File: src/rtl/muldiv_ctrl_if.sv
// Operand/result bundle between the execute stage and the multiply/divide
// sequencer. The execute stage drives the request side and the sequencer
// returns status and the HI/LO results.
interface muldiv_ctrl_if #(
  parameter int WIDTH = 32
);
  logic             start;
  logic [1:0]       OP;
  logic [WIDTH-1:0] In1;
  logic [WIDTH-1:0] In2;
  logic             busy;
  logic             done;
  logic [WIDTH-1:0] hi;
  logic [WIDTH-1:0] lo;
  logic             div_by_zero;

  modport master (
    output start, OP, In1, In2,
    input  busy, done, hi, lo, div_by_zero
  );

  modport slave (
    input  start, OP, In1, In2,
    output busy, done, hi, lo, div_by_zero
  );
endinterface

File: src/rtl/muldiv_ctrl.sv
// Iterative multiply/divide sequencer for mult, multu, div and divu.
// Operands are reduced to magnitudes at accept, processed one bit per clock
// (shift-add for multiply, restoring shift-subtract for divide) and
// sign-corrected in a final FIX cycle that writes the HI/LO registers.
module muldiv_ctrl #(
  parameter int WIDTH = 32
) (
  input logic          clock,
  input logic          reset_n,
  muldiv_ctrl_if.slave bus
);

  localparam int CNT_W = (WIDTH > 1) ? $clog2(WIDTH) : 1;
  localparam logic [CNT_W-1:0] LAST_STEP = CNT_W'(WIDTH - 1);

  typedef enum logic [1:0] {
    S_IDLE,
    S_RUN,
    S_FIX
  } state_e;

  // Sequencer state.
  state_e           state_q, state_d;
  logic [CNT_W-1:0] cnt_q, cnt_d;
  logic             is_div_q, is_div_d;
  logic             neg_a_q, neg_a_d;
  logic             neg_b_q, neg_b_d;

  // Datapath: acc holds {hi,lo} of the product, or {rem,quo} when dividing.
  // opnd holds the multiplicand magnitude or the divisor magnitude.
  logic [2*WIDTH-1:0] acc_q, acc_d;
  logic [WIDTH-1:0]   opnd_q, opnd_d;
  logic [WIDTH-1:0]   raw_a_q, raw_a_d;

  // Architectural outputs.
  logic             busy_q, busy_d;
  logic             done_q, done_d;
  logic [WIDTH-1:0] hi_q, hi_d;
  logic [WIDTH-1:0] lo_q, lo_d;
  logic             dbz_q, dbz_d;

  // Operand magnitudes presented at accept time.
  logic             in_neg_a, in_neg_b;
  logic [WIDTH-1:0] in_mag_a, in_mag_b;

  // One iteration of each algorithm.
  logic [WIDTH:0]     mul_sum;
  logic [2*WIDTH-1:0] mul_next;
  logic [WIDTH+1:0]   div_trial;
  logic [2*WIDTH-1:0] div_next;

  // Sign-corrected results for the FIX cycle.
  logic [2*WIDTH-1:0] prod_fix;
  logic [WIDTH-1:0]   quo_fix, rem_fix;

  // Magnitude reduction of the incoming operands; unsigned ops pass through.
  always_comb begin
    in_neg_a = ~bus.OP[0] & bus.In1[WIDTH-1];
    in_neg_b = ~bus.OP[0] & bus.In2[WIDTH-1];
    in_mag_a = in_neg_a ? (~bus.In1 + 1'b1) : bus.In1;
    in_mag_b = in_neg_b ? (~bus.In2 + 1'b1) : bus.In2;
  end

  // Single shift-add and restoring shift-subtract steps over acc.
  always_comb begin
    mul_sum  = {1'b0, acc_q[2*WIDTH-1:WIDTH]} + {1'b0, opnd_q};
    mul_next = acc_q[0] ? {mul_sum, acc_q[WIDTH-1:1]}
                        : {1'b0, acc_q[2*WIDTH-1:1]};
    // Shifted remainder needs WIDTH+1 bits; one more bit carries the borrow.
    div_trial = {1'b0, acc_q[2*WIDTH-1:WIDTH-1]} - {2'b00, opnd_q};
    div_next  = div_trial[WIDTH+1] ? {acc_q[2*WIDTH-2:0], 1'b0}
                                   : {div_trial[WIDTH-1:0], acc_q[WIDTH-2:0], 1'b1};
  end

  // Sign correction applied when the iterations are finished.
  always_comb begin
    prod_fix = (neg_a_q ^ neg_b_q) ? (~acc_q + 1'b1) : acc_q;
    quo_fix  = (neg_a_q ^ neg_b_q) ? (~acc_q[WIDTH-1:0] + 1'b1) : acc_q[WIDTH-1:0];
    rem_fix  = neg_a_q ? (~acc_q[2*WIDTH-1:WIDTH] + 1'b1) : acc_q[2*WIDTH-1:WIDTH];
  end

  // Next-state and datapath control for IDLE -> RUN -> FIX -> IDLE.
  always_comb begin
    // NOTE: every _d gets a hold value first so no path through the case
    // leaves a variable unassigned, which would otherwise infer a latch.
    state_d  = state_q;
    cnt_d    = cnt_q;
    is_div_d = is_div_q;
    neg_a_d  = neg_a_q;
    neg_b_d  = neg_b_q;
    acc_d    = acc_q;
    opnd_d   = opnd_q;
    raw_a_d  = raw_a_q;
    busy_d   = busy_q;
    done_d   = 1'b0;
    hi_d     = hi_q;
    lo_d     = lo_q;
    dbz_d    = dbz_q;

    case (state_q)
      S_IDLE: begin
        if (bus.start) begin
          state_d  = S_RUN;
          cnt_d    = '0;
          is_div_d = bus.OP[1];
          neg_a_d  = in_neg_a;
          neg_b_d  = in_neg_b;
          // Multiply shifts the multiplier out of the low half; divide
          // shifts the dividend out of the low half into the remainder.
          acc_d    = bus.OP[1] ? {{WIDTH{1'b0}}, in_mag_a} : {{WIDTH{1'b0}}, in_mag_b};
          opnd_d   = bus.OP[1] ? in_mag_b : in_mag_a;
          raw_a_d  = bus.In1;
          busy_d   = 1'b1;
          dbz_d    = 1'b0;
        end
      end

      S_RUN: begin
        acc_d = is_div_q ? div_next : mul_next;
        cnt_d = cnt_q + 1'b1;
        if (cnt_q == LAST_STEP) begin
          state_d = S_FIX;
        end
      end

      S_FIX: begin
        state_d = S_IDLE;
        busy_d  = 1'b0;
        done_d  = 1'b1;
        if (!is_div_q) begin
          hi_d = prod_fix[2*WIDTH-1:WIDTH];
          lo_d = prod_fix[WIDTH-1:0];
        end else if (opnd_q == '0) begin
          // Division by zero returns the dividend untouched and all-ones.
          hi_d  = raw_a_q;
          lo_d  = '1;
          dbz_d = 1'b1;
        end else begin
          // -2^(WIDTH-1) / -1 wraps naturally to 0x80.. with zero remainder.
          hi_d = rem_fix;
          lo_d = quo_fix;
        end
      end

      default: begin
        state_d = S_IDLE;
        busy_d  = 1'b0;
      end
    endcase
  end

  // State and datapath registers; reset aborts any operation in flight.
  always_ff @(posedge clock or negedge reset_n) begin
    if (!reset_n) begin
      state_q  <= S_IDLE;
      cnt_q    <= '0;
      is_div_q <= 1'b0;
      neg_a_q  <= 1'b0;
      neg_b_q  <= 1'b0;
      // NOTE: datapath registers are reset too, so no X ever reaches hi/lo
      // even though the next accept overwrites them anyway.
      acc_q    <= '0;
      opnd_q   <= '0;
      raw_a_q  <= '0;
      busy_q   <= 1'b0;
      done_q   <= 1'b0;
      hi_q     <= '0;
      lo_q     <= '0;
      dbz_q    <= 1'b0;
    end else begin
      // NOTE: non-blocking assignments so every register samples the
      // pre-edge values computed by the combinational block.
      state_q  <= state_d;
      cnt_q    <= cnt_d;
      is_div_q <= is_div_d;
      neg_a_q  <= neg_a_d;
      neg_b_q  <= neg_b_d;
      acc_q    <= acc_d;
      opnd_q   <= opnd_d;
      raw_a_q  <= raw_a_d;
      busy_q   <= busy_d;
      done_q   <= done_d;
      hi_q     <= hi_d;
      lo_q     <= lo_d;
      dbz_q    <= dbz_d;
    end
  end

  assign bus.busy        = busy_q;
  assign bus.done        = done_q;
  assign bus.hi          = hi_q;
  assign bus.lo          = lo_q;
  assign bus.div_by_zero = dbz_q;

endmodule

File: src/flat_wrapper.sv
// flat-port wrapper written by rule: the top's interface ports become plain ports
module muldiv_ctrl_flat 
#(
  parameter int WIDTH = 32
)
  (clock, reset_n, bus_start, bus_OP, bus_In1, bus_In2, bus_busy, bus_done, bus_hi, bus_lo, bus_div_by_zero);
  muldiv_ctrl_if #(.WIDTH(WIDTH)) bus_i ();
  input logic clock;
  input logic reset_n;
  input wire logic [$bits(bus_i.start)-1:0] bus_start;
  input wire logic [$bits(bus_i.OP)-1:0] bus_OP;
  input wire logic [$bits(bus_i.In1)-1:0] bus_In1;
  input wire logic [$bits(bus_i.In2)-1:0] bus_In2;
  output wire logic [$bits(bus_i.busy)-1:0] bus_busy;
  output wire logic [$bits(bus_i.done)-1:0] bus_done;
  output wire logic [$bits(bus_i.hi)-1:0] bus_hi;
  output wire logic [$bits(bus_i.lo)-1:0] bus_lo;
  output wire logic [$bits(bus_i.div_by_zero)-1:0] bus_div_by_zero;
  assign bus_i.start = bus_start;
  assign bus_i.OP = bus_OP;
  assign bus_i.In1 = bus_In1;
  assign bus_i.In2 = bus_In2;
  assign bus_busy = bus_i.busy;
  assign bus_done = bus_i.done;
  assign bus_hi = bus_i.hi;
  assign bus_lo = bus_i.lo;
  assign bus_div_by_zero = bus_i.div_by_zero;
  muldiv_ctrl #(.WIDTH(WIDTH)) u_core (.clock(clock), .reset_n(reset_n), .bus(bus_i));
endmodule
File: config.mk
export PLATFORM = ihp-sg13g2
export DESIGN_NAME = muldiv_ctrl_flat
export DESIGN_NICKNAME = d
export VERILOG_FILES = /design/src/rtl/muldiv_ctrl_if.sv /design/src/rtl/muldiv_ctrl.sv /design/src/flat_wrapper.sv
export SDC_FILE = /design/constraint.sdc
export NUM_CORES = 1
export LEC_CHECK = 0
export BUFFER_PORTS_ARGS = -buffer_cell sg13g2_buf_2
export CAP_MARGIN = 10
export CELL_PAD_IN_SITES_DETAIL_PLACEMENT = 0
export CELL_PAD_IN_SITES_GLOBAL_PLACEMENT = 2
export CORE_AREA = 20 20 305 308
export CTS_CLUSTER_DIAMETER = 40
export CTS_CLUSTER_SIZE = 6
export DETAILED_ROUTE_END_ITERATION = 8
export DIE_AREA = 0 0 325 328
export GPL_TIMING_DRIVEN = 0
export HOLD_SLACK_MARGIN = 0.02
export PLACE_DENSITY_LB_ADDON = 0.1
export REMOVE_ABC_BUFFERS = 1
export SYNTH_ARGS = -nofsm -noshare
export SYNTH_HDL_FRONTEND = slang
export SYNTH_SLANG_ARGS = --single-unit
File: constraint.sdc
create_clock -name clock -period 3.7 [get_ports clock]
set_clock_uncertainty 0.1 [all_clocks]
set_input_delay 0.185 -clock clock [delete_from_list [all_inputs] [get_ports clock]]
set_output_delay 0.185 -clock clock [all_outputs]
set_load 0.01 [all_outputs]
==> impl_summary.txt, run 1 <==
----------------------------------------------------
[Floorplan]
  Die width ... approximately 330 um
  Starting Density ... roughly 40%
  Die Outline Area ... between 0.1 and 0.15 mm2
  Placeable core region ... between 0.08 and 0.09 mm2
  Number of placement rows ... 75
  Top-Level Pins ... 136
  Die height ... 328 um
  Inserted tap cell count ... 0

[Route]
  Post-route Metal2 wirelength ... 46400 um
  Metal4 WL post-DR ... around 3800 um
  Detailed-routing iteration count for the pre-antenna-repair pass ... 5
  Iter 0 DRT Violations ... slightly below 1000
  Total wire length after detailed routing ... approximately 96000 um
  Via count ... 17869
  Wire length per cell after detailed routing ... about 35 um
  DRC Markers ... 0
  Via count normalized by instance count ... roughly 6.5
  Metal3 WL ... ~46000 um
  Count of nets left with antenna violations after detail routing ... 0

[Clocking]
  Clock transition at the registers of the reported paths ... roughly 0.020 ns
  CTS H-Tree Depth ... 4
  Number of buffers on the longest clock path ... 3
  Skew-Pair Late Insertion Delay ... 0.32 ns
  Clock net sink count ... 205
  CTS tree ... built
  TritonCTS Buffers ... 76
  Clock root cell ... sg13g2_buf_16

[STA]
  Final worst-path cycle share ... between 90 and 100%
  Transition at the pin with the smallest max-transition slack ... about 0.56 ns
  Number of hold violations in the final report ... 0
  Final sum of negative setup slack ... 0 ns
  Setup repair after global routing missed its margin ... no
  FMAX ... a little under 300 MHz
  Number of setup violations in the final report ... 0
  Slew Limit Headroom ... around 78%
  Pins over their fanout limit ... 1
  Slew Limit Fails ... 0
  Final worst path period need ... 3.42 ns

[Power]
  Power per unit of standard cell area ... 423 mW/mm2
  Max VDD drop ... between 20 and 25 mV
  Leakage power of the design ... slightly below 3000 nW

[Synth]
  Flops & latches, synth ... slightly above 200
  Synth Area per Inst ... between 10 and 15 um2
  Number of different library cells in the post-synthesis netlist ... 34
  Count of yosys warnings during synthesis ... 1
  Post-Synthesis Cells ... 2436
  Dominant register cell in the synthesized netlist ... sg13g2_dfrbpq_1
  Post-synthesis sequential area ratio ... roughly a third
  Netlist area before placement ... 0.0314 mm2

[Placed design]
  Placed wire-length estimate ... 77000 um
  # port buffers ... about 140
  Gpl congestion ... ~0.51

[Run status]
  Violated checks ... fanout limit
  Run status ... complete, but fails checks

[Critical path]
  Critical path peak fanout ... 8
  CP required ... roughly 3.8 ns
  Library cell contributing the largest single delay on the critical path ... sg13g2_a21oi_1
  First element of the critical path ... u_core.acc_q[36]
  Reg-to-reg startpoint ... u_core.acc_q[36]
  CP endpoint kind ... flip-flop
  Register-to-register path setup slack ... 0.28 ns
  FF-to-FF path depth ... 21
  Category of the most critical setup path ... flip-flop to flip-flop
  Destination of the worst register-to-register timing path ... u_core.acc_q[46]
  Max stage delay on crit path ... 0.28 ns
  WP data arrival ... 3.51 ns
  Cell breakdown of the critical path ... buf_1, buf_1, nor2b_1, a21oi_1, and2_1, a221oi_1, buf_2, o21ai_1, buf_4, a221oi_1, buf_2, a21oi_1, a21oi_1, or4_1, buf_1, buf_1, buf_1, nor2_1, xnor2_1, a21oi_1, o21ai_1
  Most common cell on crit path ... sg13g2_buf_1
  Critical path launch point type ... flip-flop

[Finish]
  Final core utilization ... between 40% and 50%
  Fraction of layout cells with a size suffix above 1 ... a little under a tenth
  Number of nets at the end of the flow ... between 2000 and 3000
  Antenna fix cells ... 0
  Relative area change from synthesis to final layout ... 18.5%

[Worst hold path]
  Worst hold path startpoint ... bus_In2[31]
  Type of the worst min-delay path ... input port to flip-flop
  Hold EP ... u_core.opnd_q[31]
  Hold path cells ... 4

[Global route]
  Overall fraction of global-route tracks in use ... 11.7%
  Wire length of the first global-routing pass ... 140000 um
  Sum of overflow across all layers after global routing ... 0
  Pin count of the biggest net entering global routing ... 17
  Number of antenna violations at the first check in global routing ... 0
  Number of global-route vias before repair ... between 15000 and 20000

[Flow run]
  Maximum Capacitance Violations ... 0

----------------------------------------------------
[synth_stat cells, types with 8 or more instances]
cell type        count  area, um2
sg13g2_xor2_1       70       1020
sg13g2_and2_1       28        254
sg13g2_a22oi_1      57        618
sg13g2_nor2_1      208       1510
sg13g2_dfrbpq_1    205      10000
sg13g2_mux2_1       71       1290
sg13g2_a21o_1       35        445
sg13g2_nand3b_1     11        140
sg13g2_nand2b_1     47        426
sg13g2_or4_1        11        160
sg13g2_nor4_1       31        337
sg13g2_xnor2_1     171       2480
sg13g2_a221oi_1     36        523
sg13g2_and3_1        8        102
sg13g2_buf_2        19        172
sg13g2_buf_1       279       2020
sg13g2_or2_1        33        299
sg13g2_o21ai_1     294       2670
sg13g2_inv_1        72        392
sg13g2_nand2_1     320       2320
sg13g2_a21oi_1     164       1490
sg13g2_nor2b_1      54        490
sg13g2_or3_1        10        127
sg13g2_nor3_1       64        581
sg13g2_nand4_1      22        240
sg13g2_nand3_1      89        807
[state kept, by name, summed over array words and instances, names as in the netlist, 2 cells and up]
signal          count
u_core.state_q      2
u_core.bus.hi      32
u_core.acc_q       64
u_core.cnt_q        5
u_core.bus.lo      32
u_core.opnd_q      32
u_core.raw_a_q     32
[critical path: cells and delay by family, from the launching register on]
kind / cells / cell delay, ns
AO/OA/AOI/OAI: 8 / 0.90
AND/OR/NAND/NOR: 4 / 0.62
flip-flops: 1 / 0.19
buffers and inverters: 8 / 1.36
XOR/XNOR: 1 / 0.14
[worst max path at each step]
stage                         to  slack, ns  cells past startpoint
2_1_floorplan  u_core.bus.lo[20]       0.23                      5
3_3_place_gp   u_core.bus.lo[21]      -2.85                      5
3_5_place_dp    u_core.acc_q[46]      -0.46                     17
4_1_cts         u_core.acc_q[46]      0.007                     19
5_1_grt         u_core.acc_q[46]       0.01                     19
6_report        u_core.acc_q[46]       0.28                     21
[layout by cell type, fill, tap and decap left out]
cell | netlist | final
sg13g2_a21o_1 | 35 | 35
sg13g2_a21oi_1 | 164 | 164
sg13g2_a221oi_1 | 36 | 36
sg13g2_a22oi_1 | 57 | 57
sg13g2_and2_1 | 28 | 28
sg13g2_and3_1 | 8 | 8
sg13g2_and4_1 | 4 | 4
sg13g2_buf_1 | 279 | 323
sg13g2_buf_16 | 0 | 81
sg13g2_buf_2 | 19 | 141
sg13g2_buf_4 | 7 | 3
sg13g2_buf_8 | 2 | 5
sg13g2_dfrbpq_1 | 205 | 205
sg13g2_dlygate4sd3_1 | 0 | 32
sg13g2_inv_1 | 72 | 81
sg13g2_inv_2 | 0 | 14
sg13g2_inv_4 | 0 | 3
sg13g2_mux2_1 | 71 | 71
sg13g2_nand2_1 | 320 | 320
sg13g2_nand2_2 | 1 | 1
sg13g2_nand2b_1 | 47 | 47
sg13g2_nand2b_2 | 2 | 2
sg13g2_nand3_1 | 89 | 89
sg13g2_nand3b_1 | 11 | 11
sg13g2_nand4_1 | 22 | 22
sg13g2_nor2_1 | 208 | 208
sg13g2_nor2_2 | 5 | 5
sg13g2_nor2b_1 | 54 | 54
sg13g2_nor3_1 | 64 | 64
sg13g2_nor3_2 | 1 | 1
sg13g2_nor4_1 | 31 | 31
sg13g2_nor4_2 | 5 | 5
sg13g2_o21ai_1 | 294 | 294
sg13g2_or2_1 | 33 | 33
sg13g2_or3_1 | 10 | 10
sg13g2_or4_1 | 11 | 11
sg13g2_xnor2_1 | 171 | 171
sg13g2_xor2_1 | 70 | 70
[repair_timing]
action                     4_1_cts  5_1_grt
setup endpoints to repair       48       38
pin swaps                        4        6
setup buffers                    6       10
hold endpoints to repair        32        0
hold buffers                    32        0
gates resized for setup          1        2
[metrics by stage]
stage	power [mW]	area, um2	hold WS [ns]	setup slack, ns	instances
final	15.7	37200	0.0909	0.275	2740
after floorplan	8.98	29000	0.160	0.232	2129
after CTS	15.7	37100	0.0279	0.00667	2730
after detailed placement	11.1	32600	0.176	-0.458	2580
after global routing	16.7	37200	0.0342	0.0118	2740
after global placement	10.8	30300	0.171	-2.85	2264
[per-layer routing]
metal / track usage [%] / share of wire (%)
Metal4: 0.571 / 4.0
Metal3: 19.8 / 48
Metal5: 0 / 0.061
Metal2: 27.1 / 48
[layout make-up]
| type | instances | area, um2 |
|---|---|---|
| Inverter | 72 | 392 |
| Clock buffer | 86 | 3790 |
| Multi-Input combinational cell | 1852 | 18600 |
| Clock inverter | 26 | 183 |
| Timing Repair Buffer | 499 | 4190 |
| Fill cell | 5089 | 43500 |
| Sequential cell | 205 | 10000 |
[cell families (layout without fill, tap and decap cells)]
group                     after synthesis  after routing  share of synthesized area [%]
muxes                                  71             71                           4.11
AOI/OAI and AO/OA                     586            586                           18.3
DFF                                   205            205                           32.0
and+or+nand+nor                       954            954                           25.7
xor gates and xnor gates              241            241                           11.1
buffers and inverters                 379            683                           8.73
[where the power goes]
group / total, mW / internal (mW) / switching (mW)
clock: 4.45 / 3.30 / 1.15
sequential: 4.47 / 4.02 / 0.449
combinational: 6.83 / 2.69 / 4.14
(Power assumes the default switching activity.)
==> run 2: changes to the inputs <==
--- a/config.mk
+++ b/config.mk
@@ -16,8 +16,10 @@
 export DIE_AREA = 0 0 325 328
 export GPL_TIMING_DRIVEN = 0
 export HOLD_SLACK_MARGIN = 0.02
-export PLACE_DENSITY_LB_ADDON = 0.1
+export PLACE_DENSITY = 0.82
+export RECOVER_POWER = 25
 export REMOVE_ABC_BUFFERS = 1
+export SLEW_MARGIN = 30
 export SYNTH_ARGS = -nofsm -noshare
 export SYNTH_HDL_FRONTEND = slang
 export SYNTH_SLANG_ARGS = --single-unit
==> impl_summary.txt, run 2 (synthesis gave the netlist of run 1 again) <==
----------------------------------------------------
[Run status]
  Run status ... finished clean

[Power]
  Switching component of the power ... 5.62 mW (-2.0%)
  Power per unit of standard cell area ... 416 mW/mm2 (-1.8%)
  Comb pwr share ... 44.7% (+1.3 points)
  Register share of total power ... 29.5% (+1.1 points)
  Share of total power consumed by net switching ... 37.1% (+0.63 points)
  Leakage power of the design ... 2950 nW (+1.2%)
  Share of total power in the clock network ... 25.8% (-2.4 points)
  Max VDD drop ... 13.5 mV (-36%)
  Int Pwr ... 9.55 mW (-4.6%)

[Clocking]
  Clock root cell ... sg13g2_buf_16
  TritonCTS Buffers ... 64 (-16%)
  Number of buffers on the longest clock path ... 3 (unchanged)
  Clock transition at the registers of the reported paths ... 0.02 ns (about the same)
  Clock net sink count ... 205 (unchanged)
  CTS tree ... built
  Skew-Pair Late Insertion Delay ... 0.29 ns (-0.03 ns)
  CTS H-Tree Depth ... 3 (-1)

[Route]
  Count of nets left with antenna violations after detail routing ... 0 (unchanged)
  Via count normalized by instance count ... 6.59 (+1.1%)
  Detailed-routing iteration count for the pre-antenna-repair pass ... 6 (+1)
  Via count ... 18016 (+0.82%)
  Wire length per cell after detailed routing ... 33.6 um (-4.1%)
  DRC Markers ... 0 (unchanged)
  Iter 0 DRT Violations ... 1135 (+18%)
  Total wire length after detailed routing ... 91800 um (-4.3%)

[STA]
  Number of hold violations in the final report ... 0 (unchanged)
  Minimum setup slack in the final design ... 0.283 ns (+0.00731 ns)
  Slew Limit Fails ... 0 (unchanged)
  Number of setup violations in the final report ... 0 (unchanged)
  Final worst-path cycle share ... 92.4% (-0.20 points)
  Pins over their fanout limit ... 0 (-1)
  Transition at the pin with the smallest max-transition slack ... 0.558 ns (-0.00521 ns)
  Slew Limit Headroom ... 77.7% (+0.21 points)
  FMAX ... 293 MHz (+0.21%)
  Final worst path period need ... 3.42 ns (-0.00731 ns)
  Final worst hold slack ... 0.0533 ns (-0.0376 ns)
  Setup repair after global routing missed its margin ... no

[Global route]
  Number of global-route vias before repair ... 17814 (-1.1%)
  Wire length of the first global-routing pass ... 135000 um (-3.4%)
  Overall fraction of global-route tracks in use ... 11.1% (-0.59 points)
  Number of antenna violations at the first check in global routing ... 0 (unchanged)
  GR Metal4 Demand/Resource ... 0.358% (-0.21 points)
  Global-route track usage on Metal3 ... 18.2% (-1.6 points)
  Routing usage on Metal2 ... 26.6% (-0.46 points)
  Sum of overflow across all layers after global routing ... 0 (unchanged)
  Pin count of the biggest net entering global routing ... 9 (-8)
  Global-route layer with the greatest usage ... Metal2

[Critical path]
  WP data arrival ... 3.48 ns (-0.03 ns)
  Category of the most critical setup path ... flip-flop to flip-flop
  FF-to-FF path depth ... 19 (-9.5%)
  Register-to-register path setup slack ... 0.28 ns (about the same)
  Sum of buffers and inverters on the critical path ... 6 (-2)
  CP endpoint kind ... flip-flop
  Critical path peak fanout ... 8 (unchanged)
  Library cell contributing the largest single delay on the critical path ... sg13g2_or4_1
  Crit path to ... u_core.bus.hi[22]
  Most common cell on crit path ... sg13g2_buf_2
  Total number of cells along the worst setup path ... 19 (-9.5%)
  CP required ... 3.76 ns (-0.03 ns)
  First element of the critical path ... u_core.acc_q[0]
  Cell breakdown of the critical path ... buf_2, or4_1, nor4_2, nand4_1, buf_2, nor4_2, nand4_1, buf_2, nor4_2, nand3b_1, buf_4, or4_1, buf_1, buf_2, nor3_1, nor2_1, xnor2_1, o21ai_1, o21ai_1
  Destination of the worst register-to-register timing path ... u_core.bus.hi[22]
  Critical path launch point type ... flip-flop
  Reg-to-reg startpoint ... u_core.acc_q[0]
  Max stage delay on crit path ... 0.28 ns (about the same)
  Top cell family by delay on the critical path ... simple AND/OR/NAND/NOR gates

[Finish]
  Leading cell type in the layout, fill and taps excluded ... sg13g2_buf_1
  Antenna fix cells ... 0 (unchanged)
  Footprint of the flip-flops and latches ... 0.0100 mm2 (unchanged)
  Final core utilization ... 45.2% (-0.85 points)
  Area of the multi-input gates ... 0.0186 mm2 (about the same)
  Number of nets at the end of the flow ... 2759 (-0.58%)
  Reg with most FFs ... u_core.acc_q
  Relative area change from synthesis to final layout ... 16.3%
  Largest register FFs ... 64 (unchanged)
  Fraction of layout cells with a size suffix above 1 ... 6.88% (-2.6 points)
  Leading cell types in the layout, fill and taps excluded ... sg13g2_buf_1, sg13g2_nand2_1, sg13g2_o21ai_1
  Filler cell count ... 5060 (-0.57%)

[Placed design]
  Gpl congestion ... 0.516 (+0.60%)
  # port buffers ... 135 (unchanged)
  Placed wire-length estimate ... 73500 um (-4.6%)
  Placement Setup Slack ... -0.468 ns (-0.00972 ns)

[Floorplan]
  Placeable core region ... 0.0807 mm2 (unchanged)
  Top-Level Pins ... 136 (unchanged)
  Die Outline Area ... 0.107 mm2 (unchanged)
  Number of placement rows ... 75 (unchanged)
  Starting Density ... 38.9% (unchanged)
  Die height ... 328 um (unchanged)
  Die width ... 325 um (unchanged)
  Inserted tap cell count ... 0 (unchanged)

[Worst hold path]
  Hold path cells ... 3 (-1)
  Type of the worst min-delay path ... input port to flip-flop

[Flow run]
  Maximum Capacitance Violations ... 0 (unchanged)

----------------------------------------------------
-- run 2: cell types whose count changed in the layout (fill, tap and decap cells not counted) --
cell	before	now
sg13g2_buf_16	81	66
sg13g2_a21oi_2	0	1
sg13g2_buf_2	141	76
sg13g2_inv_4	3	8
sg13g2_inv_1	81	86
sg13g2_buf_4	3	2
sg13g2_buf_8	5	11
sg13g2_buf_1	323	391
sg13g2_a21oi_1	164	163
sg13g2_dlygate4sd3_1	32	26
sg13g2_inv_2	14	10
-- run 2: final cells by class --
type,count,share of cell area [%]
clock buffers,77,8.91
flip-flops and latches,205,27.5
inverters,72,1.07
repair buffers,495,10.9
multi-input cells,1852,51.0
clock inverters,32,0.646
-- run 2: layer usage --
layer | up-vias | routed length (um)
Metal5 | - | 39
Metal4 | 10 | 4090
Metal3 | 530 | 42200
Metal2 | 8582 | 45500
Metal1 | 8894 | -
-- run 2: worst min-delay path by stage --
stage                                   from                  to  slack (ns)
after floorplan           u_core.raw_a_q[15]  u_core.raw_a_q[15]        0.16
after global placement    u_core.raw_a_q[15]  u_core.raw_a_q[15]        0.17
after detailed placement    u_core.bus.hi[2]    u_core.bus.hi[2]        0.18
after CTS                         bus_In1[7]   u_core.raw_a_q[7]        0.02
after global routing              bus_In1[7]   u_core.raw_a_q[7]        0.02
final                            bus_In1[12]  u_core.raw_a_q[12]        0.05
-- run 2: what timing repair did --
action / in CTS / in global routing
gates cloned: 0 / 0
hold endpoints to repair: 26 / 0
endpoints found under the setup margin: 44 / 26
pin swaps: 5 / 7
setup buffers: 5 / 12
hold buffers: 26 / 0
gates resized for setup: 1 / 3
-- run 2: through the flow --
stage          cell area [um2]  total power [mW]  std cells  TNS, ns
2_1_floorplan            29000              8.98       2129        0
3_3_place_gp             30300              10.7       2264  -258.15
3_5_place_dp             32600              11.0       2581    -7.15
4_1_cts                  36500              15.0       2721        0
5_1_grt                  36500              16.0       2733        0
6_report                 36500              15.2       2733        0
-- run 2: power by group through the flow --
stage / combinational, mW / clock (mW) / sequential (mW)
2_1_floorplan: 4.24 / 0 / 4.74
4_1_cts: 6.64 / 3.92 / 4.47
5_1_grt: 7.45 / 4.03 / 4.53
6_report: 6.78 / 3.92 / 4.48
3_3_place_gp: 5.51 / 0 / 5.21
3_5_place_dp: 6.56 / 0 / 4.48
-- run 2: worst register-to-register path, delay by kind of cell (launching register included) --
family | cells | stage delay [ns]
xor+xnor | 1 | 0.11
compound gates | 2 | 0.20
flops | 1 | 0.24
buf+inv | 6 | 0.90
simple gates | 10 | 1.74
==> run 3: changes to the inputs <==
--- a/config.mk
+++ b/config.mk
@@ -5,18 +5,19 @@
 export SDC_FILE = /design/constraint.sdc
 export NUM_CORES = 1
 export LEC_CHECK = 0
+export ABC_CLOCK_PERIOD_IN_PS = 3700
 export BUFFER_PORTS_ARGS = -buffer_cell sg13g2_buf_2
 export CAP_MARGIN = 10
 export CELL_PAD_IN_SITES_DETAIL_PLACEMENT = 0
 export CELL_PAD_IN_SITES_GLOBAL_PLACEMENT = 2
-export CORE_AREA = 20 20 305 308
+export CORE_AREA = 18 18 354 357
 export CTS_CLUSTER_DIAMETER = 40
 export CTS_CLUSTER_SIZE = 6
 export DETAILED_ROUTE_END_ITERATION = 8
-export DIE_AREA = 0 0 325 328
+export DIE_AREA = 0 0 372 375
 export GPL_TIMING_DRIVEN = 0
 export HOLD_SLACK_MARGIN = 0.02
-export PLACE_DENSITY = 0.82
+export PLACE_DENSITY = 0.62
 export RECOVER_POWER = 25
 export REMOVE_ABC_BUFFERS = 1
 export SLEW_MARGIN = 30
==> impl_summary.txt, run 3 (synthesis gave the netlist of run 1 again) <==
----------------------------------------------------
[Route]
  Detailed-routing iteration count for the pre-antenna-repair pass ... 5 (-1)
  DRC Markers ... 0 (unchanged)
  Total wire length after detailed routing ... 103000 um (+12%)
  Via count ... 18009 (-0.039%)
  Via count normalized by instance count ... 6.55 (-0.69%)
  Count of nets left with antenna violations after detail routing ... 0 (unchanged)
  Wire length per cell after detailed routing ... 37.3 um (+11%)
  Iter 0 DRT Violations ... 1129 (-0.53%)

[Clocking]
  Skew-Pair Late Insertion Delay ... 0.33 ns (+0.04 ns)
  Clock root cell ... sg13g2_buf_16
  TritonCTS Buffers ... 77 (+20%)
  Number of buffers on the longest clock path ... 3 (unchanged)
  CTS tree ... built
  Clock net sink count ... 205 (unchanged)
  CTS H-Tree Depth ... 4 (+1)
  Clock transition at the registers of the reported paths ... 0.02 ns (about the same)

[STA]
  FMAX ... 288 MHz (-1.7%)
  Number of setup violations in the final report ... 0 (unchanged)
  Number of hold violations in the final report ... 0 (unchanged)
  Final worst path period need ... 3.48 ns (+0.0602 ns)
  Final worst-path cycle share ... 94.0% (+1.6 points)
  Slew Limit Headroom ... 75.5% (-2.2 points)
  Minimum setup slack in the final design ... 0.222 ns (-0.0602 ns)
  Final worst hold slack ... 0.0450 ns (-0.00822 ns)
  Final sum of negative setup slack ... 0 ns (unchanged)
  Pins over their fanout limit ... 1 (+1)
  Transition at the pin with the smallest max-transition slack ... 0.614 ns (+0.0555 ns)
  Slew Limit Fails ... 0 (unchanged)
  Setup repair after global routing missed its margin ... no

[Global route]
  Number of antenna violations at the first check in global routing ... 1 (+1)
  Pin count of the biggest net entering global routing ... 17 (+8)
  Wire length of the first global-routing pass ... 147000 um (+9.1%)
  Sum of overflow across all layers after global routing ... 0 (unchanged)
  Number of global-route vias before repair ... 18221 (+2.3%)
  Overall fraction of global-route tracks in use ... 9.48% (-1.6 points)

[Power]
  Share of total power in the clock network ... 28.7% (+2.9 points)
  Int Pwr ... 10.0 mW (+5.2%)
  Comb pwr share ... 42.9% (-1.8 points)
  Register share of total power ... 28.4% (-1.1 points)
  Switching component of the power ... 5.80 mW (+3.2%)
  Max VDD drop ... 6.93 mV (-49%)
  Power, Total ... 15.8 mW (+4.4%)
  Power per unit of standard cell area ... 426 mW/mm2 (+2.4%)
  Share of total power consumed by net switching ... 36.6% (-0.45 points)
  Leakage power of the design ... 4920 nW (+67%)

[Placed design]
  Placed wire-length estimate ... 82500 um (+12%)
  # port buffers ... 135 (unchanged)
  Placement Setup Slack ... -0.586 ns (-0.118 ns)
  Cell Area, Placed ... 0.0326 mm2 (unchanged)
  Gpl congestion ... 0.498 (-3.5%)

[Critical path]
  WP data arrival ... 3.58 ns (+0.10 ns)
  Critical path peak fanout ... 8 (unchanged)
  Category of the most critical setup path ... flip-flop to flip-flop
  Critical path launch point type ... flip-flop
  Register-to-register path setup slack ... 0.22 ns (-0.06 ns)
  CP required ... 3.80 ns (+0.04 ns)
  CP endpoint kind ... flip-flop

[Floorplan]
  Die Outline Area ... 0.140 mm2 (+31%)
  Placeable core region ... 0.113 mm2 (+40%)
  Die height ... 375 um (+14%)
  Starting Density ... 27.8% (-11 points)
  Inserted tap cell count ... 0 (unchanged)
  Die width ... 372 um (+14%)
  Number of placement rows ... 89 (+19%)
  Top-Level Pins ... 136 (unchanged)

[Flow run]
  Maximum Capacitance Violations ... 0 (unchanged)

[Finish]
  Fraction of layout cells with a size suffix above 1 ... 7.53% (+0.65 points)
  Number of nets at the end of the flow ... 2779 (+0.72%)
  Relative area change from synthesis to final layout ... 18.7%
  Reg with most FFs ... u_core.acc_q
  Leading cell type in the layout, fill and taps excluded ... sg13g2_buf_1
  Largest register FFs ... 64 (unchanged)
  Leading cell types in the layout, fill and taps excluded ... sg13g2_buf_1, sg13g2_nand2_1, sg13g2_o21ai_1
  Post-route standard cell area excluding fillers ... 0.0372 mm2 (+2.0%)

[Run status]
  Run status ... complete, but fails checks
  Violated checks ... fanout limit

[Worst hold path]
  Type of the worst min-delay path ... input port to flip-flop

----------------------------------------------------
[run 3: cell count changes in the layout (fill, tap and decap cells not counted), sizes merged]
cell / before / now
dlygate4sd3: 26 / 33
antennanp: 0 / 1
inv: 104 / 103
buf: 546 / 557
[run 3: timing repair]
item | 4_1_cts | 5_1_grt
hold buffers | 33 | 0
setup buffers | 11 | 7
endpoints found under the setup margin | 79 | 40
resized for setup | 5 | 6
hold endpoints to repair | 33 | 0
pin swaps | 6 | 5
[run 3: area by class of cell]
class | count | area, um2
Fill cell | 7605 | 75600
Clock inverter | 31 | 225
Antenna cell | 1 | 5.44
Clock buffer | 88 | 3840
Timing Repair Buffer | 502 | 4130
Sequential cell | 205 | 10000
Multi-Input combinational cell | 1852 | 18600
Inverter | 72 | 392
[run 3: worst paths after layout]
check / from / end / cells after the start
worst max-delay path: u_core.acc_q[0] / u_core.bus.hi[22] / 20
worst min-delay path: bus_In1[16] / u_core.raw_a_q[16] / 2
worst max register to register: u_core.acc_q[0] / u_core.bus.hi[22] / 20
worst min register to register: u_core.bus.hi[15] / u_core.bus.hi[15] / 2
max in group asynchronous: reset_n / u_core.acc_q[37] / 6
min in group asynchronous: reset_n / u_core.bus.hi[17] / 2
[run 3: layer usage]
layer	vias up	GRT usage (%)	routed length, um	part of all wire [%]
Metal1	8965	-	-	-
Metal2	8556	21.5	49900	49
Metal3	482	16.3	48600	47
Metal4	6	0.575	4030	3.9
Metal5	-	0	65	0.063
[run 3: worst max-delay path: stages, from the launching register on]
cell,delay [ns]
sg13g2_dfrbpq_1,0.31
sg13g2_buf_4,0.19
sg13g2_or4_1,0.29
sg13g2_nor4_2,0.20
sg13g2_nand4_1,0.12
sg13g2_buf_2,0.12
sg13g2_nor4_2,0.22
sg13g2_nand4_1,0.13
sg13g2_buf_2,0.12
sg13g2_nor4_2,0.19
sg13g2_nand3b_1,0.16
sg13g2_or4_2,0.24
sg13g2_buf_8,0.10
sg13g2_buf_2,0.09
sg13g2_buf_1,0.11
sg13g2_buf_2,0.16
sg13g2_nor3_1,0.16
sg13g2_nor2_1,0.07
sg13g2_xnor2_1,0.11
sg13g2_o21ai_1,0.10
sg13g2_o21ai_1,0.07
[run 3: power groups by stage]
stage / sequential, mW / clock [mW] / combinational (mW)
6_report: 4.50 / 4.55 / 6.80
5_1_grt: 4.58 / 4.70 / 7.51
4_1_cts: 4.50 / 4.56 / 6.74
3_5_place_dp: 4.51 / 0 / 6.66
3_3_place_gp: 5.29 / 0 / 5.61
2_1_floorplan: 4.74 / 0 / 4.24
[run 3: per-stage QoR]
stage                     util [%]  std cells
after CTS                     33.0       2744
after global routing          33.0       2750
after floorplan                  -       2129
after global placement        26.8       2264
after detailed placement      28.8       2581
final                         33.0       2751
